File: config.mk
export PLATFORM = asap7
export DESIGN_NAME = fetch_stage
export DESIGN_NICKNAME = d
export VERILOG_FILES = /design/src/rtl/fetch_stage_pkg.sv /design/src/rtl/fetch_stage.sv
export SDC_FILE = /design/constraint.sdc
export NUM_CORES = 1
export LEC_CHECK = 0
export ABC_AREA = 1
export BUFFER_PORTS_ARGS = -buffer_cell BUFx2_ASAP7_75t_R
export CORE_MARGIN = 1.5
export CORE_UTILIZATION = 35
export CORNER = WC
export CTS_BUF_LIST = BUFx16f_ASAP7_75t_R
export DETAILED_ROUTE_END_ITERATION = 7
export HOLD_SLACK_MARGIN = 8.0
export PLACE_DENSITY = 0.64
export SETUP_SLACK_MARGIN = 20.0
export SYNTH_ARGS = -nofsm -noshare
export SYNTH_HDL_FRONTEND = slang
export SYNTH_SLANG_ARGS = --single-unit
File: constraint.sdc
# times in ps, capacitances in fF
create_clock -name clk -period 563 [get_ports clk]
set_input_delay 112.6 -clock clk [delete_from_list [all_inputs] [get_ports clk]]
set_output_delay 112.6 -clock clk [all_outputs]
set_load 2 [all_outputs]
File: src/rtl/fetch_stage_pkg.sv
// Shared pipeline definitions for the instruction-fetch stage.
// State encoding and reset/bubble defaults.
package fetch_stage_pkg;

    typedef logic [1:0] fetchState_t;

    localparam fetchState_t FETCH = 2'd0;
    localparam fetchState_t HOLD  = 2'd1;
    localparam fetchState_t DRAIN = 2'd2;

    localparam logic [31:0] DEF_RESET_PC  = 32'h0000_3000;
    localparam logic [31:0] DEF_NOP_INSTR = 32'h0000_0000;

    function automatic logic [31:0] wordAlign(input logic [31:0] a);
        return {a[31:2], 2'b00};
    endfunction

endpackage

File: src/rtl/fetch_stage.sv
// MIPS instruction-fetch stage: owns the PC, handshakes with imem,
// buffers one instruction across stalls and drains on redirect.
module fetch_stage
    import fetch_stage_pkg::*;
#(
    parameter logic [31:0] RESET_PC  = DEF_RESET_PC,
    parameter logic [31:0] NOP_INSTR = DEF_NOP_INSTR
) (
    input  logic        clk,
    input  logic        rst_n,
    input  logic        Stall,
    input  logic        Redirect,
    input  logic [31:0] RedirectPC,
    output logic        IMemReq,
    output logic [31:0] IMemAddr,
    input  logic        IMemReady,
    input  logic [31:0] IMemRData,
    output logic [31:0] NPCOut,
    output logic [31:0] InstrOut,
    output logic        ValidOut
);

    fetchState_t state, stateNext;
    logic [31:0] pc, pcNext;
    logic [31:0] target, targetNext;
    logic [31:0] bufInstr, bufInstrNext;
    logic [31:0] bufNpc, bufNpcNext;
    logic [31:0] pcPlus4;
    logic [31:0] redirAddr;

    assign pcPlus4   = pc + 32'd4;
    assign redirAddr = wordAlign(RedirectPC);

    always_ff @(posedge clk) begin
        if (!rst_n) begin
            state    <= FETCH;
            pc       <= RESET_PC;
            target   <= '0;
            bufInstr <= '0;
            bufNpc   <= '0;
        end else begin
            state    <= stateNext;
            pc       <= pcNext;
            target   <= targetNext;
            bufInstr <= bufInstrNext;
            bufNpc   <= bufNpcNext;
        end
    end

    always_comb begin
        stateNext    = state;
        pcNext       = pc;
        targetNext   = target;
        bufInstrNext = bufInstr;
        bufNpcNext   = bufNpc;
        unique case (state)
            FETCH: begin
                if (Redirect) begin
                    if (IMemReady) begin
                        pcNext = redirAddr;
                    end else begin
                        targetNext = redirAddr;
                        stateNext  = DRAIN;
                    end
                end else if (IMemReady) begin
                    pcNext = pcPlus4;
                    if (Stall) begin
                        bufInstrNext = IMemRData;
                        bufNpcNext   = pcPlus4;
                        stateNext    = HOLD;
                    end
                end
            end
            HOLD: begin
                if (Redirect) begin
                    pcNext    = redirAddr;
                    stateNext = FETCH;
                end else if (!Stall) begin
                    stateNext = FETCH;
                end
            end
            DRAIN: begin
                // The in-flight request must complete before the new PC issues.
                if (Redirect) begin
                    targetNext = redirAddr;
                end
                if (IMemReady) begin
                    pcNext    = Redirect ? redirAddr : target;
                    stateNext = FETCH;
                end
            end
            default: begin
                stateNext = FETCH;
            end
        endcase
    end

    always_comb begin
        IMemReq  = 1'b0;
        IMemAddr = wordAlign(pc);
        ValidOut = 1'b0;
        InstrOut = NOP_INSTR;
        NPCOut   = '0;
        if (rst_n) begin
            unique case (state)
                FETCH: begin
                    IMemReq = 1'b1;
                    if (IMemReady && !Redirect) begin
                        ValidOut = 1'b1;
                        InstrOut = IMemRData;
                        NPCOut   = pcPlus4;
                    end
                end
                HOLD: begin
                    if (!Redirect) begin
                        ValidOut = 1'b1;
                        InstrOut = bufInstr;
                        NPCOut   = bufNpc;
                    end
                end
                DRAIN: begin
                    IMemReq = 1'b1;
                end
                default: begin
                    IMemReq = 1'b0;
                end
            endcase
        end
    end

endmodule

# [Word-level counts from Yosys, hierarchy flattened]
# Cells that the tools add are included.
[classes] n_addsub=1 n_eq_ne=11 muxes=32 bitwise_logic=1 reduce_logical=10
[ops] op="$mux W32" count=14
[ops] op="$pmux W32 S2" count=3
[ops] op="$pmux W32 S3" count=1
[ops] op="$add A32 B3 Y32 const B" count=1
[ops] op="$mux W2" count=7
[ops] op="$ne A3 B3 Y1 const B" count=4
[ops] op="$ne A2 B2 Y1 const B" count=5
[ops] op="$reduce_and A4 Y1" count=2
[ops] op="$pmux W2 S3" count=1
[ops] op="$mux W1" count=5
[ops] op="$reduce_and A5 Y1" count=1
[ops] op="$reduce_and A3 Y1" count=1
[ops] op="$reduce_bool A3 Y1" count=1
[ops] op="$eq A2 B1 Y1 const B" count=1
[ops] op="$eq A2 B2 Y1 const B" count=1
[ops] op="$logic_not A2 Y1" count=1
[ops] op="$pmux W1 S2" count=1
[ops] op="$reduce_bool A2 Y1" count=1
[ops] op="$reduce_or A2 Y1" count=1
[ops] op="$logic_and A1 B1 Y1" count=1
[ops] op="$logic_not A1 Y1" count=1
[ops] op="$not A1 Y1" count=1
[word_totals] ff_bits=130 inputBits=69 output_inout_bits=98 word_cells=60

# [Logic depth before layout (Yosys ltp)]
# Gate-level depths: netlist of run 1.
[logic_depth] word_depth=5 depth_mapped=9 mapped_depth_nobuf=9

# [Worst setup path before layout of run 1]
# Ideal clock, no wire load.
[synth_path] path_type="register -> output" start="reg pc[2]" end="out NPCOut[18]" arrival_ps=390.9 t_required_ps=450.4 setup_slack_ps=59.5 path_stages_with_launch=8 n_path_buf=0 cell_sequence="DFFHQNx1 > NOR2x2 > NAND2x2 > NOR2x2 > NAND2x1 > XOR2x2 > OR3x1 > AOI21x1"
[synth_between] elab_chain_cells=4
[synth_lines] element="start, declared" line="fetch_stage.sv:24" rtl="logic [31:0] pc, pcNext;"
[synth_lines] element="start signal, assigned" line="fetch_stage.sv:43" rtl="pc <= pcNext;"
[synth_lines] element="$add A32 B3 Y32" line="fetch_stage.sv:31" rtl="assign pcPlus4 = pc + 32'd4;"
[synth_lines] element="$mux W32" line="fetch_stage.sv:108" rtl="if (IMemReady && !Redirect) begin"
[synth_lines] element="$pmux W32 S2" line="fetch_stage.sv:105" rtl="unique case (state)"
[synth_lines] element="$mux W32" line="fetch_stage.sv:104" rtl="if (rst_n) begin"
[synth_lines] element="end, declared" line="fetch_stage.sv:18" rtl="output logic [31:0] NPCOut,"
# Every way passes these cells.

# [Final worst setup path of run 1]
[layout_path] start="reg pc[5]" end="out NPCOut[30]"
# Same word-level chain as after synthesis.

==> results of run 1 <==
## worst register-to-register path, delay by kind of cell (launching register included)
family / cells / stage delay, ps
AND/OR/NAND/NOR: 4 / 173
flip-flops: 1 / 92
buffers and inverters: 3 / 157
AO/OA/AOI/OAI: 1 / 23
## layout by cell type, fill, tap and decap left out, drive strengths merged
cell,synthesis,layout
BUF,115,319
INV,130,142
OA21,137,137
DFFHQN,130,130
AOI21,97,97
AO21,94,94
NOR2,84,84
NAND2,59,59
AND2,53,53
OR3,52,52
AO32,45,45
OAI21,28,28
XOR2,18,18
OA211,16,16
AND3,12,12
AOI221,3,3
NAND3,2,2
OAI22,2,2
TIELO,1,2
NOR3,1,1
## flip-flops by register name, summed over array words and instances, names as in the netlist
register  count
pc           32
state         2
bufInstr     32
bufNpc       32
target       32
## worst paths after layout
path                  endpoint  slack, ps  depth (start not counted)
setup / recovery    NPCOut[30]        -50                         10
hold / removal    bufInstr[27]         67                          2
setup reg to reg         pc[4]         89                          8
hold reg to reg      target[0]         90                          2
## cells by family after synthesis
kind of cell | after synthesis | synth area share
simple gates | 263 | 0.193
buf+inv | 245 | 0.121
flops | 130 | 0.304
xor+xnor | 18 | 0.0231
other cells | 1 | 0.000350
compound gates | 422 | 0.359
## report_power, final
| group | total [mW] | internal [mW] | switching [mW] |
|---|---|---|---|
| clock network | 0.313 | 0.199 | 0.114 |
| registers | 0.248 | 0.238 | 0.00985 |
| logic | 0.156 | 0.0722 | 0.0819 |
## final cells by class
class / instances / area (µm²) / share of cell area
clock inverters: 12 / 1.12 / 0.00720
multi-input cells: 703 / 72.8 / 0.467
flip-flops and latches: 130 / 37.9 / 0.243
tie cells: 2 / 0.0875 / 0.000561
repair buffers: 299 / 27.4 / 0.176
inverters: 130 / 6.12 / 0.0393
clock buffers: 20 / 6.42 / 0.0411
well taps: 138 / 4.02 / 0.0258
## metrics by stage
| step | total power, mW | instance area [µm²] | TNS (ps) | setup WS (ps) |
|---|---|---|---|---|
| CTS | 0.712 | 151 | -836 | -52.9 |
| detailed placement | 0.395 | 137 | 0 | 18.9 |
| global route | 0.733 | 156 | -1104 | -67.6 |
| finish | 0.716 | 156 | -715 | -50.0 |
| global placement | 0.394 | 137 | 0 | 16.4 |
| floorplan | 0.366 | 125 | 0 | 59.5 |
## layer usage
metal	track usage	wire length (µm)
M4	0.0294	373
M6	0	0
M5	0.0273	148
M7	0	0
M3	0.160	1630
M2	0.212	1460
## timing repair
| item | in CTS | in global routing |
|---|---|---|
| pin swaps | 48 | 68 |
| setup buffers | 49 | 16 |
| cloned | 3 | 4 |
| setup endpoints to repair | 65 | 65 |
| resized for setup | 70 | 104 |
==> impl_metrics.ini, run 1 <==
[floorplanning]
die_x_um = 21.9
io_pins = 167
fp.dieArea_um2 = 479
chipHeight_um = 21.9
rows = 69
start_util = 0.356
core_um2 = 351

[global_routing]
grt_usage = 0.0873
grt_overflow_total = 0
grt_max_degree = 99
grt_pass1_vias = 9195
grt_pass1_wl_mm = 5.28

[sta]
slew_headroom = 0.318
rsz0062_at_grt = true
holdWs_ps = 67.0
worst_slew_pin_slew_ps = 218
slew_viol_final = 0
hold_viol = 0
fin_crit_ps = 613
period_share = 1.09
max_freq_mhz = 1630
fin_worst_skew_ps = 6.85
setup_viol = 25
postLayoutSetupSlackWorst_ps = -50.0

[synth]
synth.avg_cell_area_um2 = 0.116
synth_cells = 1079
seq_area_frac_synth = 0.304
synth_top_area_cell = DFFHQNx1
ys_top_cells_by_area = DFFHQNx1 30%, OA21x2 11%, AOI21x1 9.1%
synthTopCellsByCount = 137 x OA21x2, 130 x DFFHQNx1, 122 x INVx1, 98 x BUFx2, 97 x AOI21x1
synth_warnings = 1
async_flop_share = 0
synth_area_um2 = 125
synth_top_area_frac = 0.304
yosys.cell_types.count = 31
synth_most_common_cell = OA21x2
ys_ff_latch = 130
synthFlopType = DFFHQNx1

[final_layout]
area_growth_pct = 24.9
n_antenna_cell = 0
layout-drive-gt1-share = 0.461
layout.nets = 1352
fill_cells = 1711
fin_cells = 1434
finish.utilization = 0.444

[critical_path]
crit_arrival_ps = 500
required_ps = 450
cpPeakStageDelay_ps = 98
crit_chain = NOR2x1, NAND2x2, NOR2x2, BUFx6f, NAND2x2, NOR2x1, NOR2x1, OR3x1, AOI21x1, BUFx3
critical_path_buf_inv_count = 2
cp-start-kind = register
cpMaxStageDelayCell = DFFHQNx1
critPathTopFamily = simple AND/OR/NAND/NOR gates
critPathKind = register to output port
critPathMaxFanout = 3
cp_common_cell = NOR2x1
crit_path_end_kind = output port
crit_path_start = pc[5]
timing.rr.start = state[1]

[route]
antenna_left = 0
drc = 0
firstDrtPassIters = 4
wl_mm = 3.61
avgRoutedWirePerCell_um = 2.52
drt_iter0_drc = 242
via_count = 10500
viasPerCell = 7.34

[clock_tree]
clkTransAtPathRegs_ps = 18
ctsLongestPathBuffers = 2
numCtsBuffers = 17
cts_hold_buf = 0
clockRootBuffer = BUFx16f
clkLatencyLatePin_ps = 83
htreeDepth = 4
cts_tree = built
cts.sinks = 130

[placement]
routabilityCongestion = 0.567
port_buffers = 162
dpl.cell_count = 1332
hpwl_mm = 2.55

[pwr]
ir_drop_mv = 2.78
p_per_area_nw_per_um2 = 4600
p_leak_nw = 2280

[hold_path]
hold_class = input port to register
min-delay-start = IMemRData[27]

[run_status]
outcome = finished with violations
violations = setup timing

[flow_run]
cap_violations = 0
Power figures use the tool's default switching activity.
==> run 2: changes to the inputs <==
- MAX_ROUTING_LAYER: unset -> M5
==> impl_metrics.ini, run 2 (synthesis results as in run 1) <==
[placement]
hpwl_mm = 2.55
routabilityCongestion = 0.613
dpl_worst_slack_ps = 6.52
port_buffers = 162

[pwr]
comb_power_share = 0.217
p_clk_frac = 0.432
power.share.switching = 0.291
p_per_area_nw_per_um2 = 4560
p_leak_nw = 2250
total_power_mw = 0.705
p_seq_frac = 0.352
p_int_mw = 0.497
switchingPower_mw = 0.205
ir_drop_mv = 2.85

[critical_path]
timing.rr.start = state[0]
crit_arrival_ps = 508
crit_path_start = pc[6]
required_ps = 450
reg2reg_depth = 9
critPathKind = register to output port
cp-start-kind = register
rrSetupSlack_ps = 76
critPathMaxFanout = 3
r2r-end = pc[6]
crit_path_end_kind = output port

[hold_path]
hold_path_depth = 3
holdPathEnd = target[3]
hold_class = input port to register
min-delay-start = RedirectPC[3]

[flow_run]
cap_violations = 0

[global_routing]
grt_pass1_vias = 9107
grt_overflow_total = 0
grt_pass1_wl_mm = 5.31
grt_usage = 0.114
grt_max_degree = 99

[route]
avgRoutedWirePerCell_um = 2.53
wl_mm = 3.60
via_count = 10400
drt_iter0_drc = 199
antenna_left = 0
drt-m2-wl_mm = 1.46
firstDrtPassIters = 4
m3_length_mm = 1.63
drc = 0
viasPerCell = 7.32
wl_m4_um = 381

[final_layout]
finish.utilization = 0.440
final_cell_mix = 189 x BUFx2, 137 x OA21x2, 130 x DFFHQNx1, 113 x INVx1, 97 x AOI21x1
final_common_cell = BUFx2
layout-drive-gt1-share = 0.459
n_antenna_cell = 0
seqCellArea_um2 = 37.9
fill_cells = 1764
area_growth_pct = 23.8
layout.nets = 1341
multi_input_area_um2 = 72.8

[floorplanning]
fp.dieArea_um2 = 479
start_util = 0.356
rows = 69
die_x_um = 21.9
io_pins = 167
chipHeight_um = 21.9
core_um2 = 351

[clock_tree]
clkTransAtPathRegs_ps = 17
clockRootBuffer = BUFx16f
cts_hold_buf = 0
cts.sinks = 130
ctsLongestPathBuffers = 2
htreeDepth = 4
numCtsBuffers = 17
clkLatencyLatePin_ps = 85
cts_tree = built

[sta]
slew_headroom = 0.316
worst_slew_pin_slew_ps = 219
hold_viol = 0
fin_worst_skew_ps = 8.01
setup_viol = 26
postLayoutSetupSlackWorst_ps = -58.1
period_share = 1.10
rsz0062_at_grt = true
fin_crit_ps = 621
max_freq_mhz = 1610
slew_viol_final = 0

[run_status]
violations = setup timing
outcome = finished with violations
## run 2: changes by cell type in the layout (fill, tap and decap cells not counted), sizes merged
cell / delta
BUF: -12
CKINVDC: +1
## run 2: power groups by stage
stage / registers (mW) / clock network [mW] / logic (mW)
after floorplan: 0.253 / 0 / 0.113
after global placement: 0.254 / 0 / 0.140
after detailed placement: 0.254 / 0 / 0.141
after CTS: 0.248 / 0.306 / 0.147
after global routing: 0.248 / 0.314 / 0.160
final: 0.248 / 0.304 / 0.153
## run 2: worst max-delay path, cell delays in order (launching register included)
cell and delay, ps:
DFFHQNx1 102, NOR2x1 40, NAND2x1 37, NOR2x2 32, BUFx6f 34, NAND2x2 25
XOR2x2 51, OR3x1 46, AOI21x1 19, BUFx3 37
## run 2: worst max-delay path by stage
stage / endpoint / slack (ps)
after floorplan: NPCOut[18] / 59
after global routing: NPCOut[14] / -76
after CTS: NPCOut[14] / -63
after global placement: NPCOut[19] / 10
final: NPCOut[14] / -58
after detailed placement: NPCOut[19] / 7
## run 2: metrics by stage
step	TNS [ps]	cells	hold slack (ps)	instance area, µm²
6_report	-960	1423	66.3	155
5_1_grt	-1469	1423	63.6	155
4_1_cts	-1108	1401	62.8	149
3_5_place_dp	0	1330	89.2	137
3_3_place_gp	0	1330	89.0	137
2_1_floorplan	0	1080	87.0	125
## run 2: what timing repair did
action                                  CTS  global route
endpoints found under the setup margin   65            65
setup buffers                            37            21
pin swaps                                44            43
gates cloned                              2             3
gates resized for setup                  64           100
## run 2: routing by layer
layer	vias up	GRT usage	part of all wire
M1	3989	-	-
M2	5664	0.213	0.41
M3	650	0.160	0.45
M4	117	0.0332	0.11
M5	0	0.0247	0.034
M6	0	-	0
M7	-	-	0
## run 2: cell type report
cell class | instances | share of cell area
Multi-Input combinational cell | 703 | 0.471
Clock inverter | 13 | 0.00896
Sequential cell | 130 | 0.245
Clock buffer | 19 | 0.0394
Tap cell | 138 | 0.0260
Inverter | 130 | 0.0394
Timing Repair Buffer | 288 | 0.169
Tie cell | 2 | 0.000566
==> run 3: changes to the inputs <==
- SKIP_LAST_GASP: unset -> 1
==> impl_metrics.ini, run 3 (synthesis results as in run 1) <==
[clock_tree]
clkTransAtPathRegs_ps = 17
ctsLongestPathBuffers = 2
cts_hold_buf = 0
clockRootBuffer = BUFx16f
numCtsBuffers = 17
cts_tree = built
htreeDepth = 4
clkLatencyLatePin_ps = 85
cts.sinks = 130

[sta]
fin_crit_ps = 622
max_freq_mhz = 1610
rsz0062_at_grt = true
hold_viol = 0
slew_headroom = 0.300
holdWs_ps = 66.5
worst_slew_pin_slew_ps = 224
setup_viol = 26
fin_worst_skew_ps = 8.42
slew_viol_final = 0
period_share = 1.10
postLayoutSetupSlackWorst_ps = -58.7

[final_layout]
final_common_cell = BUFx2
final_cell_mix = 220 x BUFx2, 137 x OA21x2, 130 x DFFHQNx1, 113 x INVx1, 97 x AOI21x1
area_growth_pct = 21.9
n_antenna_cell = 0
layout-drive-gt1-share = 0.459
layout.nets = 1341
fin_area_um2 = 152
fin_cells = 1423

[route]
drc = 0
drt_iter0_drc = 213
via_count = 10300
firstDrtPassIters = 4
viasPerCell = 7.25
antenna_left = 0
avgRoutedWirePerCell_um = 2.52
wl_mm = 3.59

[critical_path]
timing.rr.start = state[0]
critical_path_buf_inv_count = 2
reg2reg_depth = 9
required_ps = 450
r2r-end = pc[6]
crit_arrival_ps = 509
rrSetupSlack_ps = 76
critPathMaxFanout = 3
critPathTopFamily = simple AND/OR/NAND/NOR gates
crit_chain = NOR2x1, NAND2x1, NOR2x2, BUFx6f, NAND2x2, XOR2x2, OR3x1, AOI21x1, BUFx3
crit_path_start = pc[6]
critPathKind = register to output port
cpMaxStageDelayCell = DFFHQNx1
worstSetupPathDepth = 9
cp-start-kind = register
cpPeakStageDelay_ps = 102
crit_path_end_kind = output port

[placement]
port_buffers = 162
routabilityCongestion = 0.613
hpwl_mm = 2.55
post_dp_cell_area_um2 = 137
dpl.cell_count = 1330

[floorplanning]
io_pins = 167
rows = 69
core_um2 = 351
chipHeight_um = 21.9
start_util = 0.356
die_x_um = 21.9
fp.dieArea_um2 = 479

[global_routing]
grt_pass1_wl_mm = 5.31
grt_overflow_total = 0
grt_usage = 0.114
grt_max_degree = 99
grt_pass1_vias = 9107

[pwr]
total_power_mw = 0.702
p_leak_nw = 2120
ir_drop_mv = 2.85
p_per_area_nw_per_um2 = 4620

[hold_path]
hold_class = input port to register
min-delay-start = RedirectPC[3]
hold_path_depth = 3
holdPathEnd = target[3]

[run_status]
violations = setup timing
outcome = finished with violations

[flow_run]
cap_violations = 0
==> run 3: cell count changes in the layout (fill, tap and decap cells not counted) <==
cell / change
BUFx6f: -33
BUFx2: +31
BUFx3: +2
==> run 3: where the power goes <==
part,internal [mW],switching [mW]
registers,0.237,0.0100
clock network,0.190,0.114
logic,0.0683,0.0804
==> run 3: metrics by stage <==
| stage | TNS (ps) | setup WS (ps) | utilization |
|---|---|---|---|
| final | -981 | -58.7 | 0.433 |
| after global routing | -1470 | -76.0 | 0.433 |
| after global placement | 0 | 10.1 | 0.390 |
| after CTS | -1108 | -63.1 | 0.425 |
| after detailed placement | 0 | 6.52 | 0.390 |
| after floorplan | 0 | 59.5 | - |
==> run 3: worst max-delay path by stage <==
| stage | slack, ps | to |
|---|---|---|
| finish | -59 | NPCOut[14] |
| global route | -76 | NPCOut[14] |
| CTS | -63 | NPCOut[14] |
| detailed placement | 7 | NPCOut[19] |
| global placement | 10 | NPCOut[19] |
| floorplan | 59 | NPCOut[18] |
==> run 3: metal layers <==
layer	share of wire	GRT usage	routed length (µm)
M7	0	-	0
M4	0.11	0.0331	384
M2	0.40	0.213	1450
M5	0.035	0.0247	127
M6	0	-	0
M3	0.45	0.160	1620
==> run 3: timing repair <==
action | 4_1_cts | 5_1_grt
pin swaps | 43 | 37
setup buffers | 37 | 21
cloned | 2 | 3
endpoints found under the setup margin | 65 | 65
hold endpoints to repair | 0 | 0
resized for setup | 62 | 38
==> run 3: worst reg2reg max path: cells and delay by family, from the launching register on <==
kind | cells | stage delay [ps]
buffers and inverters | 4 | 164
and+or+nand+nor | 4 | 177
AOI/OAI and AO/OA | 1 | 23
DFF | 1 | 94
==> run 3: layout make-up <==
cell class	count	area (µm²)
fill	1790	199
multi-input combinational	703	72.8
sequential	130	37.9
timing repair buffer	288	23.8
clock buffer	19	6.09
inverter	130	6.09
tap	138	4.02
clock inverter	13	1.39
tie	2	0.0875
